`src/rtl/wm_input_conditioner.sv`:
```
// Panel input front end for the washing machine controller: two-flop synchronisers,
// per-channel debouncers, registered event pulses, and a run-time lock on the mode selection.
module wm_input_conditioner #(
    parameter int DEBOUNCE_CYCLES = 1000000,
    parameter int CNT_W           = 20
) (
    input  logic       clk,
    input  logic       reset,
    input  logic       start_pause_raw,
    input  logic       door_raw,
    input  logic [1:0] mode_raw,
    input  logic       lock_mode,
    output logic       start_pause_pulse,
    output logic       door_closed,
    output logic       door_open_pulse,
    output logic [1:0] mode_sel,
    output logic       mode_changed
);

    localparam logic [CNT_W-1:0] CNT_MAX = CNT_W'(DEBOUNCE_CYCLES - 1);
    localparam logic [CNT_W-1:0] CNT_ONE = CNT_W'(1);

    // Synchroniser bus layout: {start_pause, door, mode[1:0]}
    logic [3:0] sync1;
    logic [3:0] sync2;
    logic       sp_sync;
    logic       door_sync;
    logic [1:0] mode_sync;
    logic [1:0] mode_prev;

    logic             sp_stable;
    logic [CNT_W-1:0] sp_cnt, sp_cnt_nxt;
    logic [CNT_W-1:0] door_cnt, door_cnt_nxt;
    logic [CNT_W-1:0] mode_cnt, mode_cnt_nxt;

    logic sp_accept;
    logic door_accept;
    logic mode_accept;
    logic mode_moved;

    assign sp_sync   = sync2[3];
    assign door_sync = sync2[2];
    assign mode_sync = sync2[1:0];

    // NOTE: every always_comb output gets a default first, so no path can leave a latch behind.
    always_comb begin
        sp_accept    = (sp_cnt == CNT_MAX) && (sp_sync != sp_stable);
        door_accept  = (door_cnt == CNT_MAX) && (door_sync != door_closed);
        mode_moved   = (mode_sync != mode_prev);
        // A mode value that only just arrived has not been held long enough, and the lock
        // defers acceptance until the first unlocked edge.
        mode_accept  = (mode_cnt == CNT_MAX) && (mode_sync != mode_sel) && !mode_moved && !lock_mode;

        sp_cnt_nxt   = sp_cnt;
        door_cnt_nxt = door_cnt;
        mode_cnt_nxt = mode_cnt;

        if (sp_sync == sp_stable || sp_accept)
            sp_cnt_nxt = '0;
        else if (sp_cnt != CNT_MAX)
            sp_cnt_nxt = sp_cnt + CNT_ONE;

        if (door_sync == door_closed || door_accept)
            door_cnt_nxt = '0;
        else if (door_cnt != CNT_MAX)
            door_cnt_nxt = door_cnt + CNT_ONE;

        // On a mid-count change the count restarts, with the new value's first sample as 1
        // so every channel shares the same acceptance latency.
        if (mode_sync == mode_sel || mode_accept)
            mode_cnt_nxt = '0;
        else if (mode_moved)
            mode_cnt_nxt = CNT_ONE;
        else if (mode_cnt != CNT_MAX)
            mode_cnt_nxt = mode_cnt + CNT_ONE;
    end

    // NOTE: sequential state uses non-blocking assignments so all flops update together at the edge.
    always_ff @(posedge clk) begin
        // NOTE: reset is synchronous and clears every register, synchroniser flops included.
        if (reset) begin
            sync1             <= '0;
            sync2             <= '0;
            mode_prev         <= '0;
            sp_stable         <= 1'b0;
            door_closed       <= 1'b0;
            mode_sel          <= 2'b00;
            sp_cnt            <= '0;
            door_cnt          <= '0;
            mode_cnt          <= '0;
            start_pause_pulse <= 1'b0;
            door_open_pulse   <= 1'b0;
            mode_changed      <= 1'b0;
        end else begin
            sync1             <= {start_pause_raw, door_raw, mode_raw};
            sync2             <= sync1;
            mode_prev         <= mode_sync;
            sp_cnt            <= sp_cnt_nxt;
            door_cnt          <= door_cnt_nxt;
            mode_cnt          <= mode_cnt_nxt;
            start_pause_pulse <= sp_accept && sp_sync;
            door_open_pulse   <= door_accept && !door_sync;
            mode_changed      <= mode_accept;
            if (sp_accept)
                sp_stable <= sp_sync;
            if (door_accept)
                door_closed <= door_sync;
            if (mode_accept)
                mode_sel <= mode_sync;
        end
    end

endmodule

```
`config.mk`:
```
export PLATFORM = asap7
export DESIGN_NAME = wm_input_conditioner
export DESIGN_NICKNAME = d
export VERILOG_FILES = /design/src/rtl/wm_input_conditioner.sv
export SDC_FILE = /design/constraint.sdc
export NUM_CORES = 1
export LEC_CHECK = 0
export ABC_AREA = 1
export BUFFER_PORTS_ARGS = -buffer_cell BUFx2_ASAP7_75t_R
export CAP_MARGIN = 20
export CELL_PAD_IN_SITES_DETAIL_PLACEMENT = 1
export CELL_PAD_IN_SITES_GLOBAL_PLACEMENT = 2
export CORE_MARGIN = 2
export CORE_UTILIZATION = 38
export CORNER = TC
export CTS_CLUSTER_SIZE = 14
export DETAILED_ROUTE_END_ITERATION = 10
export PLACE_DENSITY_LB_ADDON = 0.12
export SYNTH_ARGS = -nofsm -noshare
export SYNTH_HDL_FRONTEND = slang
export SYNTH_SLANG_ARGS = --single-unit
```
`constraint.sdc`:
```
# times in ps, capacitances in fF
create_clock -name clk -period 290 [get_ports clk]
set_input_delay 0 -clock clk [delete_from_list [all_inputs] [get_ports clk]]
set_output_delay 0 -clock clk [all_outputs]
set_load 2 [all_outputs]
```
==> results of run 1 <==
worst paths after layout:
kind / from / to / slack [ps] / cells after the start
worst max-delay path: mode_cnt[1] / mode_cnt[12] / 11 / 9
worst min-delay path: mode_raw[1] / sync1[1] / 5 / 5
worst max register to register: mode_cnt[1] / mode_cnt[12] / 11 / 9
worst min register to register: sync1[0] / sync2[0] / 49 / 1
routing by layer:
metal / up-vias / part of all wire / GRT usage
M7: - / 0 / 0
M6: 0 / 0 / 0
M5: 0 / 0.015 / 0.0115
M4: 16 / 0.059 / 0.0217
M3: 62 / 0.49 / 0.0865
M2: 1874 / 0.44 / 0.0977
M1: 1477 / - / -
stage by stage:
step / utilization / setup TNS [ps] / cell area, µm²
2_1_floorplan: - / 0 / 57.3
3_5_place_dp: 0.427 / 0 / 61.8
6_report: 0.452 / 0 / 65.5
4_1_cts: 0.450 / 0 / 65.3
3_3_place_gp: 0.427 / 0 / 61.8
5_1_grt: 0.452 / -0.554 / 65.5
sequential cells by signal (all words and copies together), names as in the netlist, 2 cells and up:
name and cells:
sp_cnt 20, mode_prev 2, door_cnt 20, sync2 4
sync1 4, mode_cnt 20, mode_sel 2
layout make-up:
type / instances / area share
clock inverters: 1 / 0.00111
clock buffers: 15 / 0.0303
flip-flops and latches: 77 / 0.343
inverters: 61 / 0.0414
well taps: 88 / 0.0392
repair buffers: 50 / 0.0617
multi-input cells: 295 / 0.483
power by group through the flow:
| stage | sequential, W | clock, W | combinational (W) |
|---|---|---|---|
| after global placement | 0.000329 | 0 | 0.0000202 |
| final | 0.000316 | 0.000237 | 0.0000244 |
| after global routing | 0.000316 | 0.000252 | 0.0000258 |
| after detailed placement | 0.000329 | 0 | 0.0000203 |
| after floorplan | 0.000329 | 0 | 0.0000163 |
| after CTS | 0.000316 | 0.000243 | 0.0000246 |
what timing repair did:
action / in CTS / in global routing
endpoints found under the setup margin: 0 / 6
hold buffers: 19 / 0
setup buffers: 0 / 2
hold endpoints to repair: 16 / 0
gates resized for setup: 0 / 0
worst reg2reg max path: cells and delay by family, from the launching register on:
kind | cells | stage delay [ps]
buf+inv | 2 | 46
simple gates | 6 | 123
flops | 1 | 68
compound gates | 1 | 29
kinds of logic (layout without fill, tap and decap cells):
logic type,Yosys count,in the layout
AOI/OAI and AO/OA,35,35
xor gates and xnor gates,31,31
buffers and inverters,65,127
DFF,77,77
and+or+nand+nor,229,229
layout by cell type, fill, tap and decap left out, types with 9 or more instances in the layout:
cell type and instances:
NOR2x1 64, AND2x2 24, XOR2x2 21, NOR2x2 16
BUFx4 9, BUFx3 17, AOI21x1 11, BUFx2 32
INVx1 58, AND3x1 28, DFFHQNx1 77, NAND2x1 52
XNOR2x2 10
==> qor.yml, run 1 <==
status:
  status: "complete, no violations"
worst_setup_path:
  cpMaxStageDelayCell: "DFFHQNx1"
  worstSetupPathType: "register to register"
  cp_slowest_stage_delay_ps: 68
  cp-start-kind: "register"
  crit_fanout: 11
  critPathBufInv: 2
  cp-end-kind: "register"
  crit_family: "simple AND/OR/NAND/NOR gates"
  crit_arrival_ps: 330
  crit_chain: "NOR2x2 > NAND2x2 > INVx2 > NAND3x1 > NOR2x2 > AOI21x1 > NAND3x2 > BUFx6f > NOR2x1"
  crit_top_cell: "NOR2x2"
  required_ps: 341
placement:
  gp_congestion: 0.542
  hpwl_um: 684
  place_ws_ps: 6.09
  post-place-cells: 550
  port_buffers: 12
pwr:
  peakVddDrop_uv: 3160
  switching_power_w: 0.000124
  p_int_w: 0.000453
  power_w: 0.000577
  power_density_mw_per_mm2: 8820
  swShare: 0.215
  clockPowerShare: 0.411
  sequentialPowerShare: 0.547
  p_comb_frac: 0.042
  p_leak_nw: 58.4
cts:
  cts-root-buf: "BUFx4"
  cts.sinks: 77
  cts_made_buffers: 9
  clockBufferDepth: 2
  ctsHtreeMaxLevel: 3
  clkTransAtPathRegs_ps: 23
  clock_latency_ps: 65
  tritoncts: "done"
global_route:
  grt_max_degree: 13
  grt_pass1_vias: 3429
  grt_first_pass_wirelength_mm: 1.54
  grt_util_all_layers: 0.0447
  grt-ovfl-total: 0
layout:
  fillers: 920
  antennaDiodeCount: 0
  area_growth_syn_to_layout_pct: 14.2
  ff_latch_area_um2: 22.5
  nets: 501
  multi_input_area_um2: 31.6
  drive_above_1_share: 0.327
  final_cells: 587
yosys:
  synth_xor_area_frac: 0.0867
  synth.avg_cell_area_um2: 0.131
  synth_compound_area_frac: 0.0666
  syn_nets: 444
  synth_cell_types: 29
  synth_ff_type: "DFFHQNx1"
  async_flop_share: 0
  synth_fa_ha_area_frac: 0
  yosys.area.top_type: "DFFHQNx1"
  syn_area_um2: 57.3
  netlist.area_leader.share: 0.392
  synth_area_leaders: "DFFHQNx1 39%, NOR2x1 9.8%, NAND2x1 7.9%, XOR2x2 5.9%, INVx1 4.4%"
  ys_seq_area_frac: 0.392
  synth_cells: 437
  ys_ff_latch: 77
  yosysWarnings: 1
  yosysMostFrequentCell: "DFFHQNx1"
  synthSimpleGateAreaFrac: 0.399
  synth_comb_area_leader: "simple AND/OR/NAND/NOR gates"
  netlist_top_cells_count: "77 x DFFHQNx1, 64 x NOR2x1, 58 x INVx1"
timing:
  final-max-slew-violation-count: 0
  fin_ws_ps: 10.7
  period_needed_ps: 279
  relSlewSlack: 0.794
  hold_viol_final: 0
  fin_crit_sh: 0.963
  fin_worst_skew_ps: 4.22
  worst_pin_slew_ps: 65.9
  fmax_ghz: 3.58
  timing.hold.ws_ps: 5.18
  finalSetupViolations: 0
detailed_routing:
  wl_m2_um: 396
  wl_m4_um: 54
  ant_nets: 0
  vias_per_cell: 5.84
  wl_um: 909
  drt_iter0_markers: 37
  wl_per_cell_um: 1.55
  drc_errors: 0
  first_pass_iters: 3
  m3_length_um: 443
  via_count: 3429
floorplan:
  fp.dieH_um: 16.3
  fp-row-count: 44
  die_w_um: 16.3
  pin_count: 13
  core-area_um2: 145
  die_area_um2: 265
  initial_core_util: 0.395
run:
  drv_cap: 0
hold_path:
  hold_class: "input pin to register"
No activity file was read; power rests on OpenSTA's default activity.
==> run 2: changes to the inputs <==
Settings changed: CORE_MARGIN 2 to 1.5.
Clock period 290 ps to 250 ps, I/O delays scaled along.
==> run 2 against run 1 <==
Compared with the run above:
- the flow now finishes with violations (negative setup slack)
- fmax is 9.6% higher
- wire length is 5.6% higher
- sequential power is 16% higher
- critical path type unchanged
- largest cell class unchanged
- largest power group unchanged
- highest routed layer unchanged
==> qor.yml, run 2 (synthesis gave the netlist of run 1 again) <==
status:
  status: "complete, but fails checks"
  violations: "negative setup slack"
pwr:
  peakVddDrop_uv: 3040  # -3.7%
  power_density_mw_per_mm2: 9350  # +6.0%
  p_leak_nw: 72.7  # +25%
  power_w: 0.000672  # +16%
timing:
  setup-tns-final_ps: -62.1  # -62.1 ps
  finalSetupViolations: 23  # +23
  period_needed_ps: 255  # -24.4 ps
  final-max-slew-violation-count: 0  # unchanged
  worst_pin_slew_ps: 65.7  # -0.218 ps
  hold_viol_final: 0  # unchanged
  relSlewSlack: 0.795  # about the same
  fin_crit_sh: 1.02  # +0.0566
  fin_ws_ps: -4.91  # -15.6 ps
  fin_worst_skew_ps: 4.07  # -0.153 ps
  fmax_ghz: 3.92  # +9.6%
  rsz0062_at_grt: "yes"
cts:
  clockBufferDepth: 2  # unchanged
  tritoncts: "done"
  cts-root-buf: "BUFx4"
  ctsHtreeMaxLevel: 3  # unchanged
  cts.sinks: 77  # unchanged
  clock_latency_ps: 64  # about the same
  cts_made_buffers: 9  # unchanged
  clkTransAtPathRegs_ps: 25  # +2 ps
detailed_routing:
  drt_iter0_markers: 52  # +41%
  via_count: 3637  # +6.1%
  ant_nets: 0  # unchanged
  first_pass_iters: 2  # -1
  wl_um: 960  # +5.6%
  drc_errors: 0  # unchanged
  vias_per_cell: 5.64  # -3.5%
  wl_per_cell_um: 1.49  # -3.9%
layout:
  area_growth_syn_to_layout_pct: 25.3
  final_common_cell: "DFFHQNx1"
  drive_above_1_share: 0.420  # +0.0932
  antennaDiodeCount: 0  # unchanged
  nets: 557  # +11%
  fillers: 1034  # +12%
  final_cell_mix: "77 x DFFHQNx1, 68 x BUFx3, 60 x NOR2x1"
  top_regs: "door_cnt: 20 flops, mode_cnt: 20 flops, sp_cnt: 20 flops"
global_route:
  use_m4: 0.0142  # -0.00747
  grt.busiest_layer: "M2"
  use_m3: 0.107  # +0.0204
  grt-ovfl-total: 0  # unchanged
  grt_pass1_vias: 3663  # +6.8%
  grtUsagem2: 0.119  # +0.0216
  grt_util_all_layers: 0.0534  # +0.00868
  grt_max_degree: 13  # unchanged
  grt_first_pass_wirelength_mm: 1.61  # +4.5%
floorplan:
  pin_count: 13  # unchanged
  die_area_um2: 234  # -12%
  fp.dieH_um: 15.3  # -6.1%
  core-area_um2: 149  # +2.7%
  initial_core_util: 0.385  # -0.0105
  fp-row-count: 45  # +2.3%
  die_w_um: 15.3  # -6.1%
worst_setup_path:
  required_ps: 301  # -40 ps
  crit_arrival_ps: 306  # -24 ps
  cp-start-kind: "register"
  worstSetupPathType: "register to register"
  cp-end-kind: "register"
  crit_fanout: 5  # -6
placement:
  gp_congestion: 0.529  # -2.5%
  port_buffers: 12  # unchanged
  hpwl_um: 734  # +7.3%
hold_path:
  hold_class: "input pin to register"
run:
  drv_cap: 0  # unchanged
[run 2: where the power goes]
| part | internal, W | switching (W) | total [W] | leakage, nW |
|---|---|---|---|---|
| registers | 0.000364 | 0.00000181 | 0.000366 | 16.9 |
| clock network | 0.000144 | 0.000128 | 0.000272 | 2.58 |
| logic | 0.0000168 | 0.0000166 | 0.0000335 | 53.2 |
| total | 0.000525 | 0.000146 | 0.000672 | 72.7 |
[run 2: metal layers]
metal | routed length [µm] | part of all wire | vias to the layer above
M1 | - | - | 1588
M2 | 452 | 0.47 | 1990
M3 | 463 | 0.48 | 38
M4 | 21 | 0.022 | 21
M5 | 23 | 0.024 | 0
M6 | 0 | 0 | 0
M7 | 0 | 0 | -
[run 2: critical path, stage by stage (launching register included)]
cell and delay (ps):
DFFHQNx1 61, NOR2x1 25, NAND2x2 23, INVx2 12, NAND3x1 18, NOR2x2 15, AOI21x1 23, NAND3x2 25
BUFx12f 26, NOR2x1 11
[run 2: through the flow]
| step | util | hold WS (ps) | std cells | setup WS, ps | instance area (µm²) |
|---|---|---|---|---|---|
| 6_report | 0.482 | 3.76 | 645 | -4.91 | 71.8 |
| 5_1_grt | 0.482 | 0.309 | 645 | -17.6 | 71.8 |
| 4_1_cts | 0.472 | 1.83 | 636 | -1.38 | 70.2 |
| 3_5_place_dp | 0.447 | 25.4 | 601 | -5.85 | 66.5 |
| 3_3_place_gp | 0.447 | 25.0 | 601 | -2.61 | 66.5 |
| 2_1_floorplan | - | 7.06 | 437 | -32.5 | 57.5 |
[run 2: worst paths after layout]
check             slack [ps]            to  depth (start not counted)        start
hold / removal             4      sync1[0]                          5  mode_raw[0]
setup reg to reg          -5  mode_cnt[12]                          9  mode_cnt[3]
hold reg to reg           48      sync2[3]                          1     sync1[3]
setup / recovery          -5  mode_cnt[12]                          9  mode_cnt[3]
[run 2: area by class of cell]
class | count | area (µm²) | area share
multi-input combinational | 295 | 32.3 | 0.450
timing repair buffer | 106 | 9.56 | 0.133
sequential | 77 | 22.5 | 0.313
tap | 90 | 2.62 | 0.0366
clock buffer | 15 | 1.92 | 0.0268
clock inverter | 1 | 0.0729 | 0.00102
inverter | 61 | 2.84 | 0.0396
[run 2: what timing repair did]
item | in CTS | in global routing
gates cloned | 1 | 1
endpoints found under the setup margin | 29 | 51
pin swaps | 2 | 16
endpoints found under the hold margin | 15 | 0
hold buffers | 16 | 0
resized for setup | 7 | 20
setup buffers | 2 | 8
==> run 3: changes to the inputs <==
Settings changed: GPL_TIMING_DRIVEN set to 0.
==> run 3 against run 2 <==
Compared with the run above:
- power grew 7.1%
- combinational power grew 2%
- sequential share of layout area grew 0.35 points
- wire length grew 1.9%
- critical endpoint is now mode_cnt[9]
- the run still ends with negative setup slack unresolved
- register-to-register slack lost 5 ps
- largest power group unchanged
- clock skew grew 0.74 ps
- worst setup slack lost 4.8 ps
- flip-flop and latch count is the same
- cell count shrank 2.6%
- highest routed layer unchanged
==> qor.yml, run 3 (synthesis gave the netlist of run 1 again) <==
layout:
  top_regs: "door_cnt: 20 flops, mode_cnt: 20 flops, sp_cnt: 20 flops"
  fillers: 996  # -3.7%
  final_common_cell: "DFFHQNx1"
  nets: 540  # -3.1%
  drive_above_1_share: 0.413  # -0.00718
  area_growth_syn_to_layout_pct: 24.0
  final_cell_mix: "76 x DFFHQNx1, 55 x INVx1, 55 x NOR2x1"
  final_cells: 628  # -2.6%
  ff_latch_area_um2: 22.5  # about the same
  multi_input_area_um2: 32.7  # +1.1%
  antennaDiodeCount: 0  # unchanged
run:
  drv_cap: 0  # unchanged
hold_path:
  hold_depth: 4  # -1
  hold_class: "input pin to register"
floorplan:
  initial_core_util: 0.385  # unchanged
  core-area_um2: 149  # unchanged
  pin_count: 13  # unchanged
  die_area_um2: 234  # unchanged
  fp-row-count: 45  # unchanged
  die_w_um: 15.3  # unchanged
  fp.dieH_um: 15.3  # unchanged
status:
  violations: "negative setup slack"
  status: "complete, but fails checks"
timing:
  rsz0062_at_grt: "yes"
  setup-tns-final_ps: -138  # -76.2 ps
  fin_crit_sh: 1.04  # +0.0192
  period_needed_ps: 260  # +4.80 ps
  relSlewSlack: 0.777  # -0.0175
  final-max-slew-violation-count: 0  # unchanged
  worst_pin_slew_ps: 71.3  # +5.60 ps
  fmax_ghz: 3.85  # -1.8%
  fin_worst_skew_ps: 4.81  # +0.737 ps
  fin_ws_ps: -9.71  # -4.80 ps
  hold_viol_final: 0  # unchanged
  finalSetupViolations: 19  # -17%
placement:
  hpwl_um: 662  # -9.7%
  port_buffers: 12  # unchanged
  gp_congestion: 0.521  # -1.4%
  post-place-cells: 539  # -10%
  place_ws_ps: -63.4  # -57.5 ps
global_route:
  grt_max_degree: 14  # +1
  grt_util_all_layers: 0.0554  # +0.00195
  grt-ovfl-total: 0  # unchanged
  grt_pass1_vias: 3604  # -1.6%
  grt_first_pass_wirelength_mm: 1.65  # +2.5%
detailed_routing:
  vias_per_cell: 5.66  # +0.33%
  drt_iter0_markers: 79  # +52%
  ant_nets: 0  # unchanged
  wl_per_cell_um: 1.56  # +4.6%
  via_count: 3553  # -2.3%
  drc_errors: 0  # unchanged
  wl_um: 978  # +1.9%
  first_pass_iters: 3  # +1
pwr:
  power_density_mw_per_mm2: 10100  # +8.3%
  peakVddDrop_uv: 4980  # +64%
  power_w: 0.000720  # +7.1%
  p_leak_nw: 69.8  # -4.0%
worst_setup_path:
  cp-end-kind: "register"
  cp-start-kind: "register"
  rr_worst_depth: 9  # unchanged
  required_ps: 303  # about the same
  crit_arrival_ps: 312  # +6 ps
  crit_fanout: 5  # unchanged
  worstSetupPathType: "register to register"
  crit_top_cell: "NOR2x2"
  cpMaxStageDelayCell: "DFFHQNx1"
  crit_chain: "NOR2x2 > NAND2x2 > INVx2 > NAND3x1 > NOR2x2 > AOI21x1 > NAND3x2 > BUFx6f > NOR2x2"
  cp_slowest_stage_delay_ps: 65  # +4 ps
cts:
  cts-root-buf: "BUFx4"
  cts_made_buffers: 9  # unchanged
  ctsHtreeMaxLevel: 3  # unchanged
  tritoncts: "done"
  cts.sinks: 77  # unchanged
  clkTransAtPathRegs_ps: 26  # about the same
  clockBufferDepth: 2  # unchanged
  clock_latency_ps: 65  # about the same
-- run 3: what timing repair did --
action                                 4_1_cts  5_1_grt
setup buffers                               42       12
resized for setup                           15       15
pin swaps                                   19        7
endpoints found under the hold margin       12        0
setup endpoints to repair                   60       60
gates cloned                                 3        0
hold buffers                                16        0
-- run 3: worst max-delay path: cells and delay by family, from the launching register on --
kind                   cells  cell delay [ps]
AND/OR/NAND/NOR            6              112
flip-flops                 1               65
buffers and inverters      2               43
AO/OA/AOI/OAI              1               24
-- run 3: layout make-up --
cell class | instances | area share
plain buffers | 4 | 0.00882
clock buffers | 14 | 0.0320
clock inverters | 2 | 0.00246
inverters | 61 | 0.0398
multi-input cells | 295 | 0.460
flip-flops and latches | 77 | 0.316
well taps | 90 | 0.0369
repair buffers | 85 | 0.104
-- run 3: layer usage --
layer	part of all wire	global-route usage	wire (µm)	up-vias
M7	0	0	0	-
M1	-	-	-	1553
M2	0.42	0.118	413	1919
M3	0.52	0.117	509	64
M5	0.019	0.0131	19	0
M4	0.037	0.0198	36	17
M6	0	0	0	0
-- run 3: per-stage QoR --
step	area, µm²	utilization	hold slack, ps
floorplan	57.5	-	7.06
global placement	61.0	0.410	24.1
detailed placement	61.0	0.410	24.1
CTS	69.3	0.465	0.494
global route	71.0	0.477	1.06
finish	71.0	0.477	0.821
-- run 3: path summary, 6_finish.rpt --
kind,startpoint,to,slack (ps)
setup / recovery,mode_cnt[1],mode_cnt[9],-10
hold / removal,reset,sync2[1],0.8
setup reg to reg,mode_cnt[1],mode_cnt[9],-10
hold reg to reg,sync1[1],sync2[1],45
-- run 3: power by group --
part | switching [W] | total [W] | internal (W)
registers | 0.00000196 | 0.000366 | 0.000364
clock network | 0.000134 | 0.000319 | 0.000185
logic | 0.0000174 | 0.0000342 | 0.0000168
